File: config.mk
export PLATFORM = ihp-sg13g2
export DESIGN_NAME = seg_scan_ctrl
export DESIGN_NICKNAME = d
export VERILOG_FILES = /design/src/rtl/seg_scan_pkg.sv /design/src/rtl/refresh_tick_gen.sv /design/src/rtl/seg_scan_ctrl.sv
export SDC_FILE = /design/constraint.sdc
export NUM_CORES = 1
export LEC_CHECK = 0
export ABC_AREA = 1
export BUFFER_PORTS_ARGS = -buffer_cell sg13g2_buf_2
export CORE_ASPECT_RATIO = 0.75
export CORE_MARGIN = 20
export CORE_UTILIZATION = 60
export DETAILED_ROUTE_END_ITERATION = 7
export GPL_ROUTABILITY_DRIVEN = 0
export GPL_TIMING_DRIVEN = 0
export PLACE_DENSITY = 0.89
export SYNTH_ARGS = -nofsm -noshare
export SYNTH_HDL_FRONTEND = slang
export SYNTH_SLANG_ARGS = --single-unit
File: constraint.sdc
create_clock -name clk -period 1.8 [get_ports clk]
set_input_delay 0.36 -clock clk [delete_from_list [all_inputs] [get_ports clk]]
set_output_delay 0.36 -clock clk [all_outputs]
set_load 0.02 [all_outputs]
File: src/rtl/seg_scan_pkg.sv
// Shared types and limits for the seven-segment scan controller.
package seg_scan_pkg;
  localparam int MAX_DIGITS = 8;

  typedef logic [2:0] digit_idx_t;
  typedef logic [3:0] digit_val_t;
endpackage

File: src/rtl/refresh_tick_gen.sv
// Digit-slot prescaler: one-cycle tick every DIV enabled clocks, frozen while en=0.
module refresh_tick_gen #(
  parameter int DIV = 100000
) (
  input  logic clk,
  input  logic rst_n,
  input  logic en,
  output logic tick
);
  localparam int CW = (DIV > 1) ? $clog2(DIV) : 1;
  localparam logic [CW-1:0] LOAD = CW'(DIV - 1);

  logic [CW-1:0] count;

  // Down-counter: LOAD here is the first cycle of a slot, zero is the last one.
  assign tick = en && (count == '0);

  always_ff @(posedge clk or negedge rst_n) begin
    if (!rst_n) begin
      count <= LOAD;
    end else if (en) begin
      count <= (count == '0) ? LOAD : count - 1'b1;
    end
  end
endmodule

File: src/rtl/seg_scan_ctrl.sv
// Time-multiplexed digit scanner feeding the seven-segment decoder.
// Optional leading-zero blanking when SEG_SCAN_LZB_EN is defined.
module seg_scan_ctrl
  import seg_scan_pkg::*;
#(
  parameter int NUM_DIGITS  = 8,
  parameter int REFRESH_DIV = 100000
) (
  input  logic       clk,
  input  logic       rst_n,
  input  logic       en,
  input  logic       wr_en,
  input  logic [2:0] wr_addr,
  input  logic [3:0] wr_data,
  input  logic [7:0] digit_en,
  output logic [3:0] num,
  output logic [2:0] sel,
  output logic       blank,
  output logic       frame_done
);
  localparam digit_idx_t LAST = digit_idx_t'(NUM_DIGITS - 1);
  localparam logic [3:0] NUM_DIGITS_W = 4'(NUM_DIGITS);

  logic       tick;
  logic       lzb_sel;
  digit_val_t regs [MAX_DIGITS];

  refresh_tick_gen #(.DIV(REFRESH_DIV)) u_tick (
    .clk  (clk),
    .rst_n(rst_n),
    .en   (en),
    .tick (tick)
  );

  always_ff @(posedge clk or negedge rst_n) begin
    if (!rst_n) begin
      sel        <= '0;
      frame_done <= 1'b0;
    end else begin
      frame_done <= tick && (sel == LAST);
      if (tick) begin
        sel <= (sel == LAST) ? '0 : sel + 1'b1;
      end
    end
  end

  // Entries at or above NUM_DIGITS are never written and stay at zero.
  always_ff @(posedge clk or negedge rst_n) begin
    if (!rst_n) begin
      for (int i = 0; i < MAX_DIGITS; i++) begin
        regs[i] <= '0;
      end
    end else if (wr_en && ({1'b0, wr_addr} < NUM_DIGITS_W)) begin
      regs[wr_addr] <= wr_data;
    end
  end

  assign num = regs[sel];

`ifdef SEG_SCAN_LZB_EN
  logic [MAX_DIGITS-1:0] lzb;
  logic                  zero_tail;

  // A digit is leading-zero only if it and every more significant digit are zero.
  always_comb begin
    lzb       = '0;
    zero_tail = 1'b1;
    for (int i = MAX_DIGITS - 1; i >= 1; i--) begin
      if (i < NUM_DIGITS) begin
        zero_tail = zero_tail & (regs[i] == 4'h0);
        lzb[i]    = zero_tail;
      end
    end
  end

  assign lzb_sel = lzb[sel];
`else
  assign lzb_sel = 1'b0;
`endif

  assign blank = !en || !digit_en[sel] || lzb_sel;
endmodule

[After elaboration in Yosys (flattened, before gate mapping)]
Cells that the tools add are included.
Storage, ports and cells
  logic and storage cells: 37
  input bits: 19
  register bits after elaboration: 53
  output and inout port bits: 9
Cells by class
  $add $sub $neg: 2
  mux-type cells: 10
  bitwise logic cells: 2
  reduce and logical (&&, ||, !) cells: 7
  magnitude comparators: 4
  eq/ne operators: 1
Operators with widths (count)
  32-bit bitwise mux: 1
  17-bit zero test: 1
  17-bit 2-to-1 mux: 1
  17-bit by 1-bit subtractor with 17-bit output (second input constant): 1
  4-bit binary-select mux with 3-bit select: 1
  4-bit demux with 3-bit select: 1
  4-bit 2-to-1 mux: 3
  4-bit greater-or-equal comparator (second input constant): 2
  3-bit NOT with 4-bit output: 2
  3-bit by 4-bit less-than comparator with 1-bit output (second input constant): 1
  4-bit by 1-bit less-than comparator with 1-bit output (second input constant): 1
  3-bit by 1-bit adder with 3-bit output (second input constant): 1
  1-bit binary-select mux with 3-bit select: 1
  3-bit equality test (second input constant): 1
  1-bit logical AND: 3
  3-bit 2-to-1 mux: 1
  1-bit zero test: 2
  1-bit logical OR: 1
  1-bit 2-to-1 mux: 1

[Depth between registers and ports, before layout]
Gate-level depths: netlist of the first run.
  depth after elaboration: 6
  depth in mapped cells: 9
  depth with buffers taken out: 9

[Cells and area by module]
A second synthesis of the first run with hierarchy kept.
Unflattened totals
  cell total of the unflattened synthesis: 295
  area total of the unflattened synthesis: 4791.8 um^2
Modules (own cells, without submodules)
  seg_scan_ctrl: area each 3382.0 um^2, sequential area each 1763.6 um^2, times used 1, cells an instance 217
  refresh_tick_gen: area each 1409.8 um^2, sequential area each 832.8 um^2, times used 1, cells an instance 78

[Worst setup path before layout of the first run]
OpenSTA, ideal clock, no wires.
  path type: reg2out
  start point: reg sel[0]
  end point: out num[1]
  stages on the path, launching flop included: 7
  setup slack: 0.437 ns
  buffers on the path: 1
  arrival: 1.003 ns
  required time: 1.440 ns
  cells stage by stage: dfrbpq_1 -> buf_1 -> nand2_1 -> inv_1 -> a21o_1 -> a221oi_1 -> nor2_1
On the way
  longest elaborated chain between the ends: 4
RTL lines
  from (decl): RTL line seg_scan_ctrl.sv:17  | output logic [2:0] sel,
  from (signal assigned): RTL line seg_scan_ctrl.sv:42  | sel <= (sel == LAST) ? '0 : sel + 1'b1;
  3-bit NOT with 4-bit output (implied by the code): RTL line seg_scan_ctrl.sv:58  | assign num = regs[sel];
  4-bit binary-select mux with 3-bit select: RTL line seg_scan_ctrl.sv:58
  4-bit 2-to-1 mux (implied by the code) (2 in series): RTL line seg_scan_ctrl.sv:58
  to (decl): RTL line seg_scan_ctrl.sv:16  | output logic [3:0] num,
Every way passes these cells. The select of a mux whose other input is x is not followed.

[Worst setup path after layout of the first run]
  start point: reg sel[1]
  end point: out num[2]
The elaborated chain is that of the path after synthesis.

==> results of run 1 <==
registers in the layout (all words and copies together) (netlist names):
signal / count
u_tick.count: 17
frame_done: 1
regs: 32
sel: 3
cell type report:
type                    count  area [um2]
plain buffers               7        52.6
clock buffers               9         131
clock inverters             3        16.3
fillers                   332        2140
inverters                  29         172
multi-input cells         177        1710
flip-flops and latches     53        2600
repair buffers             40         350
per-layer routing:
layer | GRT usage [%] | vias to the layer above | wire [um]
Metal3 | 11.4 | 64 | 3750
Metal1 | - | 1043 | -
Metal5 | 0 | - | 12
Metal2 | 19.5 | 936 | 4170
Metal4 | 0 | 4 | 378
layout by cell type, fill, tap and decap left out, drive strengths merged:
cell type	n
a21o	1
a21oi	17
a221oi	7
a22oi	4
buf	56
dfrbpq	53
inv	32
mux2	1
nand2	43
nand2b	7
nand3	14
nand4	3
nor2	18
nor2b	4
nor3	8
o21ai	37
xnor2	9
xor2	4
cell families after synthesis:
kind of cell    after synthesis
xor+xnor                     13
mux                           1
buf+inv                      36
simple gates                 97
flops                        53
compound gates               66
worst min path at each step:
stage,depth (start not counted),from,slack [ns],end
2_1_floorplan,1,u_tick.count[10]$_DFFE_PN1P_,0.26,u_tick.count[10]$_DFFE_PN1P_
3_3_place_gp,1,u_tick.count[10]$_DFFE_PN1P_,0.27,u_tick.count[10]$_DFFE_PN1P_
3_5_place_dp,2,regs[29]$_DFFE_PN0P_,0.28,regs[29]$_DFFE_PN0P_
4_1_cts,3,wr_data[0],0.29,regs[8]$_DFFE_PN0P_
5_1_grt,3,wr_data[1],0.28,regs[9]$_DFFE_PN0P_
6_report,1,u_tick.count[9]$_DFFE_PN1P_,0.29,u_tick.count[9]$_DFFE_PN1P_
worst max-delay path, stage by stage (launching register included):
cell and delay, ns:
dfrbpq_2 0.22, inv_1 0.08, buf_2 0.15, nor2_2 0.08, buf_4 0.11, a221oi_1 0.20, a22oi_1 0.13, buf_2 0.13
what timing repair did:
| action | in CTS | in global routing |
|---|---|---|
| hold buffers | 0 | 0 |
| gates resized for setup | 5 | 5 |
| setup endpoints to repair | 4 | 5 |
stage by stage:
| step | cells | setup WS (ns) |
|---|---|---|
| after global placement | 293 | 0.185 |
| after floorplan | 266 | 0.437 |
| after detailed placement | 306 | 0.139 |
| after global routing | 318 | 0.00427 |
| after CTS | 318 | 0.0347 |
| final | 318 | 0.104 |
report_power, final:
group          internal, uW  switching, uW
clock                   189            237
sequential             1870           97.1
combinational           142            153
total                  2200            487
==> impl_metrics.tcl, run 1 <==
set metrics [dict create \
    worstPathMaxFanout 8 \
    cts_sinks 53 \
    fin_area_mm2 0.00503 \
    synth_area_mm2 0.00451 \
    grt_pass1_wl_um 13100 \
    criticalPathCategory "reg2out" \
    worst_pin_slew_ns 0.636 \
    outcome "finished clean" \
    yosysWarnings 1 \
    synth_top_area_share_pct 57.5 \
    hold_ws_ns 0.288 \
    synth_nets 285 \
    min_path_type "reg2reg" \
    ant_nets 0 \
    netlist_instances 266 \
    relSlewSlack_pct 74.6 \
    synthTopCellsByCount "dfrbpq_1, o21ai_1, nand2_1" \
    core_area_mm2 0.00717 \
    synthFlopType "dfrbpq_1" \
    first_pass_iters 4 \
    setup_viol 0 \
    ys_seq_area_share_pct 57.5 \
    synth_most_common_cell "dfrbpq_1" \
    start_kind "flop" \
    port_buffers 27 \
    drv_fanout 0 \
    io_pins 28 \
    synth.area.top_cells "dfrbpq_1, o21ai_1, nand2_1" \
    grtUsageTotal_pct 7.42 \
    tns_ns 0 \
    clk_path_buf_depth 2 \
    vias_per_cell 6.44 \
    drive_above_1_share_pct 19.5 \
    synth_simple_gate_area_share_pct 18.6 \
    routed_wl_um 8320 \
    overflow 0 \
    post-route-drc-count 0 \
    die_area_mm2 0.0161 \
    finalNetCount 336 \
    rsz0062_at_grt "false" \
    grt_pass1_vias 2090 \
    power_density_mw_per_mm2 535 \
    cp-end-kind "output port" \
    clkLatencyLatePin_ns 0.23 \
    vias 2047 \
    die_h_um 115 \
    synth_compound_area_share_pct 14.4 \
    postCtsSetupBuffers 0 \
    avgSynthCellArea_um2 17.0 \
    peakVddDrop_uv 3680 \
    synth_mux_area_share_pct 0.402 \
    cts-root-buf "buf_4" \
    worst_r2r_startpoint "u_tick.count[2]$_DFFE_PN1P_" \
    r2r_setup_slack_ns 0.45 \
    finClkSkew_ns 0.00346 \
    post_dp_cell_area_mm2 0.00485 \
    start_util_pct 62.9 \
    fin_crit_sh_pct 94.2 \
    wl_per_cell_um 26.2 \
    drt_iter0_markers 122 \
    slew_violations 0 \
    area_growth_pct 11.4 \
    crit_path_end "num[2]" \
    tap_cells 0 \
    cp.required_ns 1.44 \
    synth_comb_area_leader "simple AND/OR/NAND/NOR gates" \
    die_x_um 140 \
    yosys.area.top_type "dfrbpq_1" \
    clk_pin_slew_ns 0.05 \
    regToRegEndpoint "sel[2]$_DFFE_PN0P_" \
    antenna_cells 0 \
    worstPathArrival_ns 1.34 \
    synth-xor-area-share_pct 4.18 \
    antenna_found_initial 0 \
    hold_violations 0 \
    grt_max_degree 9 \
    maxCapViolCount 0 \
    cts_tree "built" \
    p_leak_uw 0.162 \
    final_util_pct 70.1 \
    row_count 19 \
    yosys_register_bits 53 \
    ys_types 24 \
    period_needed_ns 1.70 \
    max_freq_mhz 590 \
    cts-buffers-inserted 9 \
    power_uw 2690 \
    htreeDepth 3 \
    dp_hpwl_um 6480 \
    r2r_cells 7 \
    startpoint "sel[1]$_DFFE_PN0P_" \
]
(Power assumes the default switching activity.)
==> run 2: changes to the inputs <==
--- a/config.mk
+++ b/config.mk
@@ -8,7 +8,7 @@
 export ABC_AREA = 1
 export BUFFER_PORTS_ARGS = -buffer_cell sg13g2_buf_2
 export CORE_ASPECT_RATIO = 0.75
-export CORE_MARGIN = 20
+export CORE_MARGIN = 24
 export CORE_UTILIZATION = 60
 export DETAILED_ROUTE_END_ITERATION = 7
 export GPL_ROUTABILITY_DRIVEN = 0
==> run 2 against run 1 <==
Largest cell class unchanged. Critical endpoint unchanged. Core utilization hardly changed. Sequential power hardly changed. Sequential cell count stayed put.
==> impl_metrics.tcl, run 2 (synthesis results as in run 1) <==
set metrics [dict create \
    outcome "finished clean" \
    clk_pin_slew_ns 0.05 \
    vias 2046 \
    cp.required_ns 1.44 \
    clk_path_buf_depth 2 \
    drt_iter0_markers 173 \
    die_h_um 123 \
    worst_r2r_startpoint "u_tick.count[4]$_DFFE_PN1P_" \
    cts_sinks 53 \
    wl_per_cell_um 26.3 \
    criticalPathCategory "reg2out" \
    max_freq_mhz 600 \
    ctsHoldBuffers 0 \
    finClkSkew_ns 0.00919 \
    reg_top3 "regs x32, u_tick.count x17, sel x3" \
    power_density_mw_per_mm2 537 \
    p_leak_uw 0.162 \
    finalNetCount 337 \
    antenna_cells 0 \
    vias_per_cell 6.41 \
    startpoint "sel[1]$_DFFE_PN0P_" \
    instances_no_fill 319 \
    multi_input_area_mm2 0.00170 \
    post-route-drc-count 0 \
    io_pins 28 \
    start_kind "flop" \
    tns_ns 0 \
    setup_viol 0 \
    peakVddDrop_uv 4610 \
    grt_pass1_vias 2088 \
    worst_pin_slew_ns 0.566 \
    fillers 326 \
    row_count 19 \
    min_path_type "reg2reg" \
    grtUsageTotal_pct 6.61 \
    wl_metal4_um 285 \
    rsz0062_at_grt "false" \
    placed_cells 307 \
    die_area_mm2 0.0182 \
    routed_wl_um 8380 \
    final_common_cell "dfrbpq_1" \
    htreeDepth 3 \
    start_util_pct 62.9 \
    min_from "u_tick.count[9]$_DFFE_PN1P_" \
    tap_cells 0 \
    cts-root-buf "buf_4" \
    overflow 0 \
    maxCapViolCount 0 \
    worstPathMaxFanout 8 \
    cts_tree "built" \
    drv_fanout 0 \
    dp_hpwl_um 6660 \
    largest_reg_flops 32 \
    port_buffers 27 \
    worstPathArrival_ns 1.31 \
    period_needed_ns 1.67 \
    wl_metal3_um 3760 \
    clkLatencyLatePin_ns 0.24 \
    seqCellArea_mm2 0.00260 \
    hold_violations 0 \
    cts-buffers-inserted 9 \
    first_pass_iters 4 \
    area_growth_pct 11.5 \
    largest_register "regs" \
    fin_crit_sh_pct 92.7 \
    layout_common_cells "dfrbpq_1, o21ai_1, nand2_1" \
    ant_nets 0 \
    antenna_found_initial 0 \
    wl_metal2_um 4330 \
    die_x_um 148 \
    grt_pass1_wl_um 13500 \
    postCtsSetupBuffers 0 \
    cp-end-kind "output port" \
    core_area_mm2 0.00717 \
    grt_max_degree 9 \
    drive_above_1_share_pct 19.1 \
    relSlewSlack_pct 77.4 \
    slew_violations 0 \
]
[run 2: cell types whose count changed in the layout (fill, tap and decap cells not counted)]
cell     delta
buf_1       +1
a21oi_1     +1
a21oi_2     -1
[run 2: repair_timing]
| item | in CTS | in global routing |
|---|---|---|
| pin swaps | 0 | 0 |
| resized for setup | 4 | 5 |
| setup endpoints to repair | 5 | 5 |
[run 2: path summary, 6_finish.rpt]
| check | endpoint | slack [ns] | cells past startpoint |
|---|---|---|---|
| worst min register to register | u_tick.count[9]$_DFFE_PN1P_ | 0.29 | 1 |
| max in group asynchronous | regs[10]$_DFFE_PN0P_ | 0.86 | 4 |
| worst min-delay path | u_tick.count[9]$_DFFE_PN1P_ | 0.29 | 1 |
| min in group asynchronous | regs[27]$_DFFE_PN0P_ | 0.65 | 3 |
| worst max register to register | u_tick.count[6]$_DFFE_PN0P_ | 0.49 | 7 |
| worst max-delay path | num[2] | 0.13 | 7 |
[run 2: per-layer routing]
metal	global-route usage [%]	vias to the layer above	share of wire, %
Metal1	-	1040	-
Metal5	0	-	0.072
Metal2	16.5	945	52
Metal4	0.0492	4	3.4
Metal3	10.5	57	45
[run 2: worst max-delay path, cell delays in order (launching register included)]
cell,delay [ns]
dfrbpq_2,0.22
inv_1,0.08
buf_4,0.14
nor2_2,0.07
buf_2,0.14
a221oi_1,0.19
a22oi_1,0.11
buf_2,0.12
[run 2: power by group]
group          internal (uW)  switching [uW]
Combinational            142             155
Sequential              1870            97.4
Clock                    189             246
Total                   2200             498
[run 2: final cells by class]
| cell class | instances | area share (%) |
|---|---|---|
| inverter | 29 | 3.43 |
| clock inverter | 3 | 0.325 |
| timing repair buffer | 41 | 7.11 |
| buffer | 7 | 1.05 |
| clock buffer | 9 | 2.60 |
| sequential | 53 | 51.7 |
| multi-input combinational | 177 | 33.8 |
[run 2: metrics by stage]
step / instance area, um2 / power (uW) / hold WS [ns] / util, % / setup WS [ns]
2_1_floorplan: 4510 / 2170 / 0.260 / - / 0.437
3_3_place_gp: 4760 / 2260 / 0.273 / 66.3 / 0.163
3_5_place_dp: 4860 / 2290 / 0.275 / 67.8 / 0.154
4_1_cts: 5020 / 2710 / 0.289 / 70.0 / 0.0194
5_1_grt: 5030 / 2810 / 0.282 / 70.1 / 0.0247
6_report: 5030 / 2700 / 0.288 / 70.1 / 0.132
